[src/rtl/crc_pkg.sv]
// Shared constants and types for the CRC request path.
package crc_pkg;
  localparam int CRC_REQ_W_DEF       = 36;
  localparam int MAX_OUTSTANDING_DEF = 8;

  typedef logic [CRC_REQ_W_DEF-1:0] crc_req_t;
endpackage

[src/rtl/crc_rr_pick.sv]
// Combinational round-robin picker: first set request at or after i_ptr, wrapping.
module crc_rr_pick #(
  parameter int N  = 4,
  parameter int IW = $clog2(N)
) (
  input  logic [N-1:0]  i_req,
  input  logic [IW-1:0] i_ptr,
  output logic [N-1:0]  o_gnt,
  output logic [IW-1:0] o_idx,
  output logic          o_any
);
  logic [IW-1:0] w_j;

  always_comb begin
    o_gnt = '0;
    o_idx = '0;
    o_any = 1'b0;
    w_j   = '0;
    for (int k = 0; k < N; k++) begin
      w_j = IW'((int'(i_ptr) + k) % N);
      if (!o_any && i_req[w_j]) begin
        o_any      = 1'b1;
        o_gnt[w_j] = 1'b1;
        o_idx      = w_j;
      end
    end
  end
endmodule

[src/rtl/crc_req_arb.sv]
// Round-robin feeder for the CRC engine request channel with outstanding-request throttle.
module crc_req_arb #(
  parameter int N_SRC           = 4,
  parameter int CRC_REQ_WIDTH   = crc_pkg::CRC_REQ_W_DEF,
  parameter int MAX_OUTSTANDING = crc_pkg::MAX_OUTSTANDING_DEF,
  localparam int CNT_W          = $clog2(MAX_OUTSTANDING + 1),
  localparam int IW             = $clog2(N_SRC)
) (
  input  logic                           i_clk,
  input  logic                           i_nreset,
  input  logic                           i_arb_en,
  input  logic [N_SRC-1:0]               i_src_valid,
  input  logic [N_SRC*CRC_REQ_WIDTH-1:0] i_src_data,
  output logic [N_SRC-1:0]               o_src_ready,
  output logic                           o_crc_req_valid,
  output logic [CRC_REQ_WIDTH-1:0]       o_crc_req_data,
  input  logic                           i_crc_req_ready,
  input  logic                           i_crc_done_fire,
  output logic [IW-1:0]                  o_grant_id,
  output logic [CNT_W-1:0]               o_outstanding,
  output logic                           o_underflow
);
  logic                     r_valid;
  logic [CRC_REQ_WIDTH-1:0] r_data;
  logic [IW-1:0]            r_gid;
  logic [IW-1:0]            r_ptr;
  logic [CNT_W-1:0]         r_cnt;
  logic                     r_uf;

  logic [N_SRC-1:0] w_gnt;
  logic [IW-1:0]    w_idx;
  logic             w_any;
  logic             w_slot_free;
  logic             w_load;
  logic             w_dec;

  crc_rr_pick #(.N(N_SRC), .IW(IW)) u_pick (
    .i_req (i_src_valid),
    .i_ptr (r_ptr),
    .o_gnt (w_gnt),
    .o_idx (w_idx),
    .o_any (w_any)
  );

  assign w_slot_free = !r_valid || i_crc_req_ready;
  assign w_load      = i_arb_en && w_slot_free && (r_cnt < CNT_W'(MAX_OUTSTANDING)) && w_any;
  // A done at count 0 is ignored (flagged as underflow unless a load covers it).
  assign w_dec       = i_crc_done_fire && (r_cnt != '0);

  assign o_src_ready = (w_load && i_nreset) ? w_gnt : '0;

  always_ff @(posedge i_clk or negedge i_nreset) begin
    if (!i_nreset) begin
      r_valid <= 1'b0;
      r_data  <= '0;
      r_gid   <= '0;
      r_ptr   <= '0;
      r_cnt   <= '0;
      r_uf    <= 1'b0;
    end else begin
      if (w_load) begin
        r_valid <= 1'b1;
        r_data  <= i_src_data[int'(w_idx)*CRC_REQ_WIDTH +: CRC_REQ_WIDTH];
        r_gid   <= w_idx;
        r_ptr   <= (int'(w_idx) == N_SRC-1) ? '0 : w_idx + IW'(1);
      end else if (i_crc_req_ready) begin
        r_valid <= 1'b0;
      end
      if (w_load && !w_dec)      r_cnt <= r_cnt + CNT_W'(1);
      else if (!w_load && w_dec) r_cnt <= r_cnt - CNT_W'(1);
      r_uf <= i_crc_done_fire && !w_load && (r_cnt == '0);
    end
  end

  assign o_crc_req_valid = r_valid;
  assign o_crc_req_data  = r_data;
  assign o_grant_id      = r_gid;
  assign o_outstanding   = r_cnt;
  assign o_underflow     = r_uf;
endmodule
[config.mk]
export PLATFORM = ihp-sg13g2
export DESIGN_NAME = crc_req_arb
export DESIGN_NICKNAME = d
export VERILOG_FILES = /design/src/rtl/crc_pkg.sv /design/src/rtl/crc_rr_pick.sv /design/src/rtl/crc_req_arb.sv
export SDC_FILE = /design/constraint.sdc
export NUM_CORES = 1
export LEC_CHECK = 0
export ABC_AREA = 1
export BUFFER_PORTS_ARGS = -buffer_cell sg13g2_buf_4
export CAP_MARGIN = 20
export CORE_ASPECT_RATIO = 0.75
export CORE_UTILIZATION = 53
export DETAILED_ROUTE_END_ITERATION = 10
export GPL_TIMING_DRIVEN = 0
export PLACE_DENSITY = 0.89
export REMOVE_ABC_BUFFERS = 1
export SETUP_SLACK_MARGIN = 0.2
export SYNTH_ARGS = -nofsm -noshare
export SYNTH_HDL_FRONTEND = slang
export SYNTH_SLANG_ARGS = --single-unit
[constraint.sdc]
create_clock -name i_clk -period 3.1 [get_ports i_clk]
set_clock_uncertainty 0.1 [all_clocks]
set_input_delay 0.775 -clock i_clk [delete_from_list [all_inputs] [get_ports i_clk]]
set_output_delay 0.775 -clock i_clk [all_outputs]
set_load 0.005 [all_outputs]
==> impl_metrics.ini, run 1 <==
[power_and_ir_drop]
total_power_uw = 4200
p_leak_uw = 0.212
cellPowerDensity_nw_per_um2 = 408
ir_worst_vdd_v = 0.00385

[timing]
drv_fanout = 0
worst_slack_ns = -0.0903
fin_crit_sh = 1.03
relSlewSlack = 0.893
worst_pin_slew_ns = 0.269
holdWs_ns = 0.210
hold_viol_final = 0
max_freq_mhz = 313
finalCriticalPeriod_ns = 3.19
setup_violations = 3
slew_viol_final = 0
rsz0062_at_grt = true

[placed_design]
port_buffers = 200
dp_hpwl_um = 16800
place_congestion = 0.591
preCtsSetupSlack_ns = -0.122
numPlacedInstances = 744

[floorplanning]
die_w_um = 163
die_area_um2 = 21300
rows = 25
core_area_um2 = 12000
start_util = 0.541
die_h_um = 131
tap_cells = 0
ioPinCount = 201

[route]
wl_per_cell_um = 27.5
wl_um = 22300
ant_nets = 0
route.detailed.drc = 0
vias = 4624
routed_via_density = 5.70
drtIter0Drc = 367
drt_pass1_iterations = 4

[grt]
grt_pass1_vias = 4361
grt_max_degree = 9
antenna_found_initial = 0
grt_usage = 0.127
gr-total-overflow = 0
grt_pass1_wl_um = 30800

[synthesis]
syn_area_per_cell_um2 = 12.5
ys_top_cells_by_area = dfrbpq_1 (35%), nand2b_1 (15%), nand3_1 (14%)
yosys.cell_types.count = 27
syn_inst = 520
synth_seq_cells = 46
synth_top_area_cell = dfrbpq_1
synth_seq_area_share = 0.347
yosys_warnings = 1
yosys.area.top_type_share = 0.347
synth_area_um2 = 6500

[cts]
cts_tree = built
insertion_delay_ns = 0.23
cts-root-buf = buf_4
htree_levels = 3
cts.sinks = 46
postCtsHoldBufs = 0
cts_buffers = 9
clk_path_buf_depth = 2
cts.clk_slew.worst_paths_ns = 0.05

[layout]
finalNetCount = 964
antenna_cells = 0
drive_gt1_frac = 0.335
fill_cells = 455
area_growth_syn_to_layout_pct = 58.2
final_cells = 811

[critical_path]
critPathSlowestCell = nor3_2
cp_max_fo = 5
arrival_ns = 3.21
endpoint_kind = flip-flop
r2r_cells = 35
start_kind = input pin
path_class = input pin to flip-flop
slowest_delay_ns = 0.11
cp_common_cell = buf_1
r2r_slack_ns = 0
worstPathRequired_ns = 3.12
reg2reg_to = o_crc_req_data[21]
r2r-start = r_ptr[0]

[status]
run_status = finished, violations left
violations = negative setup slack

[hold_path]
hold_start = o_crc_req_data[27]
min_path_cells = 2
whs_endpoint = o_crc_req_data[27]
min_path_type = flip-flop to flip-flop

[job]
cap_violations = 0
==> routing by layer <==
layer   wire length (µm)  track usage  up-vias  part of all wire
Metal1                 -            -     2287                 -
Metal2             11500        0.320     2093              0.52
Metal3              9490        0.198      242              0.43
Metal4              1280      0.00254        2             0.057
Metal5                17            0        -           0.00076
==> worst max-delay path by stage <==
stage | slack (ns) | to | startpoint | cells after the start
detailed placement | -0.12 | o_src_ready[1] | i_src_valid[0] | 14
finish | -0.09 | o_crc_req_data[25] | i_src_valid[2] | 36
global route | -0.25 | o_crc_req_data[25] | i_src_valid[2] | 36
global placement | -1.20 | o_crc_req_data[31] | i_src_valid[2] | 9
floorplan | -0.25 | o_src_ready[3] | i_src_valid[0] | 7
CTS | 0.20 | o_crc_req_data[21] | i_src_valid[2] | 34
==> cells in the mapped netlist (all sizes together) <==
cell	instances
nand3	101
or2	1
buf	33
xnor2	2
nand4	3
nor2b	1
o21ai	6
inv	40
nand2	92
and3	1
nor4	1
nor2	44
a21o	3
nand2b	109
dfrbpq	46
a21oi	4
nor3	9
nand3b	20
xor2	2
a22oi	2
==> sequential cells by signal, indices dropped and copies added (netlist names) <==
signal and flops:
o_grant_id 2, o_crc_req_valid 1, o_underflow 1, r_ptr 2
o_crc_req_data 36, o_outstanding 4
==> power by group <==
| group | switching (µW) | internal, µW |
|---|---|---|
| clock network | 140 | 109 |
| logic | 1430 | 1200 |
| registers | 107 | 1210 |
==> worst max-delay path, delay by kind of cell <==
kind            cells  cell delay [ns]
compound gates      1             0.09
buf+inv            26             1.75
simple gates        9             0.56
==> final cells by class <==
cell class,instances,area [µm²],area share
repair buffers,313,3990,0.388
multi-input cells,401,3650,0.355
clock inverters,2,10.9,0.00106
clock buffers,9,131,0.0127
flip-flops and latches,46,2250,0.219
inverters,40,247,0.0240
==> cells in the final DEF, fill, tap and decap left out, types with 11 or more instances in the layout <==
cell / n
nor2_1: 33
nand2_1: 77
nand2b_1: 109
buf_2: 14
inv_1: 36
buf_4: 207
buf_1: 88
buf_8: 11
dfrbpq_1: 46
nand3_1: 101
nand3b_1: 20
nor2_2: 11
nand2_2: 15
==> cell families after synthesis <==
| logic type | after synthesis | share of synthesized area |
|---|---|---|
| compound gates | 15 | 0.0232 |
| xor+xnor | 4 | 0.00893 |
| buf+inv | 73 | 0.103 |
| flops | 46 | 0.347 |
| simple gates | 382 | 0.518 |
==> what timing repair did <==
action	4_1_cts	5_1_grt
endpoints found under the setup margin	2	5
setup buffers	25	31
gates resized for setup	23	43
endpoints found under the hold margin	0	0
pin swaps	3	15
==> per-stage QoR <==
step | TNS [ns] | cell area (µm²) | util
final | -0.236 | 10300 | 0.855
after detailed placement | -0.141 | 9380 | 0.780
after global routing | -0.833 | 10300 | 0.855
after CTS | 0 | 9800 | 0.815
after floorplan | -0.253 | 6060 | -
after global placement | -39.40 | 8970 | 0.746
Power figures use the tool's default switching activity.
==> inputs of run 2 (changes only) <==
- CELL_PAD_IN_SITES_DETAIL_PLACEMENT: not set -> 0
- CELL_PAD_IN_SITES_GLOBAL_PLACEMENT: not set -> 2
- CORE_UTILIZATION: 53 -> 29
- PLACE_DENSITY: 0.89 -> not set
- PLACE_DENSITY_LB_ADDON: not set -> 0.1
==> run 2 against run 1 <==
The flow now finishes without violations. Routed wire length decreased by 3.4%. Die area rose by 61%. Final cell count fell by 4.7%. Core utilization fell by 40 points. Combinational power fell by 7.6%. Critical path depth down 21. Global-route usage is 4.4 points lower. Largest cell class is now multi-input gates. Setup slack improved by 0.35 ns. Maximum frequency increased by 12%. Via count down 13%. Final area fell by 3.9%.
==> impl_metrics.ini, run 2 (synthesis results as in run 1) <==
[status]
run_status = finished clean

[timing]
max_freq_mhz = 352
hold_viol_final = 0
tns_ns = 0
rsz0062_at_grt = true
worst_pin_slew_ns = 0.256
drv_fanout = 0
finalCriticalPeriod_ns = 2.84
setup_violations = 0
fin_crit_sh = 0.916
slew_viol_final = 0
relSlewSlack = 0.898

[critical_path]
critPathSlowestCell = nor4_2
start_kind = input pin
worstPathRequired_ns = 2.22
endpoint_kind = output port
slowest_delay_ns = 0.15
arrival_ns = 1.97
path_class = input pin to output port
critical_path_buf_inv_count = 7
cp_max_fo = 8
cp_common_cell = nand2_2
worstPathCellList = buf_4 > inv_1 > nand2_2 > nand2_2 > nor2_2 > nor2_2 > nand2_2 > nand3_1 > buf_2 > nand2_2 > buf_8 > buf_8 > buf_8 > nor4_2 > buf_4
path_delay_family = simple AND/OR/NAND/NOR gates

[power_and_ir_drop]
power.switching_uw = 1580
p_seq_frac = 0.320
cellPowerDensity_nw_per_um2 = 418
combPwrFrac = 0.590
ir_worst_vdd_v = 0.00737
intPower_uw = 2540
total_power_uw = 4130
p_leak_uw = 0.793
p_sw_frac = 0.384
pwr-share-clk = 0.091

[layout]
postLayoutCellArea_um2 = 9880
final_common_cell = buf_4
finalNetCount = 926
antenna_cells = 0
drive_gt1_frac = 0.330
area_growth_syn_to_layout_pct = 52.0
fill_cells = 1368
largest_register_ffs = 36
final_cells = 773
layout_common_cells = buf_4 (201), nand2b_1 (109), nand3_1 (101), nand2_1 (78), buf_1 (64)

[cts]
clk_path_buf_depth = 2
cts.sinks = 46
cts_buffers = 9
cts-root-buf = buf_8
htree_levels = 3
cts.clk_slew.worst_paths_ns = 0.03
cts_tree = built
insertion_delay_ns = 0.18
postCtsHoldBufs = 0

[route]
vias = 4037
wl_um = 21600
drt_pass1_iterations = 4
drtIter0Drc = 204
ant_nets = 0
wl_per_cell_um = 27.9
routed_via_density = 5.22
route.detailed.drc = 0

[floorplanning]
tap_cells = 0
rows = 33
ioPinCount = 201
start_util = 0.302
die_h_um = 165
die_area_um2 = 34200
core_area_um2 = 21500
die_w_um = 208

[grt]
grt_pass1_vias = 4449
antenna_found_initial = 0
gr-total-overflow = 0
grt_usage = 0.0833
grt_pass1_wl_um = 31800
grt_max_degree = 9

[placed_design]
place_congestion = 0.581
port_buffers = 200
numPlacedInstances = 749
dp_hpwl_um = 18200
dpl-instance-area_um2 = 9420

[hold_path]
min_path_type = flip-flop to flip-flop

[job]
cap_violations = 0
run 2: through the flow:
step           utilization  setup WS, ns  hold WS (ns)
2_1_floorplan            -        -0.253         0.177
3_3_place_gp         0.417         -1.60         0.185
3_5_place_dp         0.438        -0.165         0.184
4_1_cts              0.452         0.198         0.198
5_1_grt              0.459         0.157         0.210
6_report             0.459         0.260         0.195
run 2: tightest hold or removal path, stage by stage (launching register included):
cell	delay (ns)
dfrbpq_1	0.18
nand2_1	0.04
nand2_1	0.04
run 2: routing by layer:
metal / part of all wire / wire (µm) / global-route usage
Metal2: 0.53 / 11500 / 0.198
Metal4: 0.0075 / 162 / 0
Metal5: 0 / 0 / 0
Metal3: 0.46 / 9870 / 0.141
run 2: area by class of cell:
cell class              instances  area [µm²]  share of cell area
multi-input cells             401        3630               0.368
repair buffers                275        3530               0.358
flip-flops and latches         46        2250               0.228
inverters                      40         238              0.0241
clock buffers                   9         212              0.0215
clock inverters                 2        10.9             0.00110
run 2: what timing repair did:
| item | CTS | global route |
|---|---|---|
| gates cloned | 0 | 0 |
| gates resized for setup | 14 | 20 |
| hold endpoints to repair | 0 | 0 |
| setup buffers | 4 | 9 |
| pin swaps | 1 | 9 |
| setup endpoints to repair | 26 | 2 |
run 2: final timing paths:
check	from	end	slack [ns]	depth (start not counted)
setup reg to reg	r_ptr[0]	o_crc_req_data[6]	0.59	20
hold reg to reg	o_crc_req_data[27]	o_crc_req_data[27]	0.19	2
max in group asynchronous	i_nreset	o_crc_req_data[5]	1.56	4
hold / removal	o_crc_req_data[27]	o_crc_req_data[27]	0.19	2
setup / recovery	i_src_valid[2]	o_src_ready[3]	0.26	15
min in group asynchronous	i_nreset	o_crc_req_data[24]	0.98	3
run 2: power by group through the flow:
stage / clock (µW) / sequential, µW / combinational, µW
after floorplan: 0 / 1320 / 1230
after detailed placement: 0 / 1330 / 2300
after global placement: 0 / 1340 / 2110
final: 374 / 1320 / 2430
after global routing: 409 / 1340 / 2730
after CTS: 384 / 1320 / 2370
==> inputs of run 3 (changes only) <==
- CELL_PAD_IN_SITES_DETAIL_PLACEMENT: 0 -> 1
- CORE_UTILIZATION: 29 -> 24
- clock period: 3.1 -> 2.3 ns (I/O delays scaled with it)
==> run 3 against run 2 <==
The flow now finishes with violations (negative setup slack). Critical endpoint is now o_crc_req_data[25]. Register-to-register slack worse by 1.0 ns. Combinational power increased by 100%. Via count grew 8.8%. Non-clock buffer count increased by 66. Largest power group unchanged. Highest routed layer unchanged. Sequential power increased by 35%. Critical path depth grew 16. Clock power grew 37%. Die area rose by 17%. Setup slack got worse by 0.76 ns. Final area up 18%. Clock-buffer cell count unchanged. Flip-flop and latch count is the same.
==> impl_metrics.ini, run 3 (synthesis results as in run 1) <==
[critical_path]
path_class = input pin to flip-flop
endpoint_kind = flip-flop
slowest_delay_ns = 0.12
worstPathRequired_ns = 2.26
cp_common_cell = buf_1
critPathSlowestCell = nor3_2
r2r_slack_ns = -0.45
arrival_ns = 2.76
cp_max_fo = 5
start_kind = input pin

[route]
wl_um = 25400
ant_nets = 0
route.detailed.drc = 0
wl_per_cell_um = 30.3
drtIter0Drc = 170
routed_via_density = 5.24
vias = 4394
drt_pass1_iterations = 4

[floorplanning]
ioPinCount = 201
start_util = 0.245
die_h_um = 178
die_w_um = 225
tap_cells = 0
rows = 37
die_area_um2 = 39900
core_area_um2 = 26500

[layout]
layout_common_cells = buf_4 (207), nand2b_1 (109), nand3_1 (101), nand2_1 (70), buf_1 (70)
postLayoutCellArea_um2 = 11600
area_growth_syn_to_layout_pct = 79.0
drive_gt1_frac = 0.399
finalNetCount = 992
antenna_cells = 0
largest_register_ffs = 36
final_common_cell = buf_4

[cts]
cts.clk_slew.worst_paths_ns = 0.03
postCtsHoldBufs = 0
cts_buffers = 9
cts_tree = built
cts.sinks = 46
cts-root-buf = buf_8
clk_path_buf_depth = 2
htree_levels = 3
insertion_delay_ns = 0.18

[grt]
grt_util_metal2 = 0.214
use_metal4 = 0.00101
use_metal3 = 0.122
grt_pass1_vias = 4844
grt_max_degree = 9
grt_pass1_wl_um = 36400
top_usage_layer = Metal2
gr-total-overflow = 0
grt_usage = 0.0816
antenna_found_initial = 0

[placed_design]
place_congestion = 0.526
dpl-instance-area_um2 = 9390
port_buffers = 200
preCtsSetupSlack_ns = -0.651
dp_hpwl_um = 19700

[timing]
fin_crit_sh = 1.22
setup_violations = 7
worst_pin_slew_ns = 0.269
relSlewSlack = 0.893
finalCriticalPeriod_ns = 2.80
slew_viol_final = 0
holdWs_ns = 0.196
hold_viol_final = 0
drv_fanout = 0
worst_slack_ns = -0.497
max_freq_mhz = 358
tns_ns = -2.09
rsz0062_at_grt = true

[power_and_ir_drop]
ir_worst_vdd_v = 0.0141
cellPowerDensity_nw_per_um2 = 618
p_leak_uw = 0.964

[status]
run_status = finished, violations left
violations = negative setup slack

[job]
cap_violations = 0

[hold_path]
min_path_type = flip-flop to flip-flop
## run 3: path summary, 6_finish.rpt
path,start,endpoint,depth (start not counted)
worst max-delay path,i_src_valid[0],o_crc_req_data[25],31
worst min-delay path,o_crc_req_data[27],o_crc_req_data[27],2
worst max register to register,r_ptr[0],o_crc_req_data[25],32
worst min register to register,o_crc_req_data[27],o_crc_req_data[27],2
max in group asynchronous,i_nreset,o_crc_req_data[16],3
min in group asynchronous,i_nreset,o_crc_req_data[8],2
## run 3: cell type report
class                   count  area, µm²
clock inverters             2       10.9
clock buffers               9        212
repair buffers            341       5170
multi-input cells         401       3710
inverters                  40        267
fillers                  1915      14900
flip-flops and latches     46       2250
## run 3: through the flow
stage / util / cells / total power (µW)
2_1_floorplan: - / 487 / 3440
3_3_place_gp: 0.338 / 687 / 4670
3_5_place_dp: 0.354 / 746 / 4920
4_1_cts: 0.392 / 801 / 5970
5_1_grt: 0.439 / 839 / 7760
6_report: 0.439 / 839 / 7190
## run 3: repair_timing
action,4_1_cts,5_1_grt
pin swaps,19,55
gates resized for setup,98,112
endpoints found under the hold margin,0,0
cloned,0,0
setup buffers,44,38
endpoints found under the setup margin,48,44
## run 3: routing by layer
metal | routed length [µm] | up-vias
Metal1 | - | 2342
Metal2 | 14700 | 2006
Metal3 | 10300 | 46
Metal4 | 390 | 0
Metal5 | 0 | -
## run 3: where the power goes
part	internal, µW	switching, µW	total (µW)
clock	291	221	513
sequential	1640	142	1780
combinational	2720	2170	4900
## run 3: worst max-delay path: cells and delay by family
kind | cells | cell delay [ns]
buffers and inverters | 22 | 1.52
AND/OR/NAND/NOR | 8 | 0.53
AO/OA/AOI/OAI | 1 | 0.12
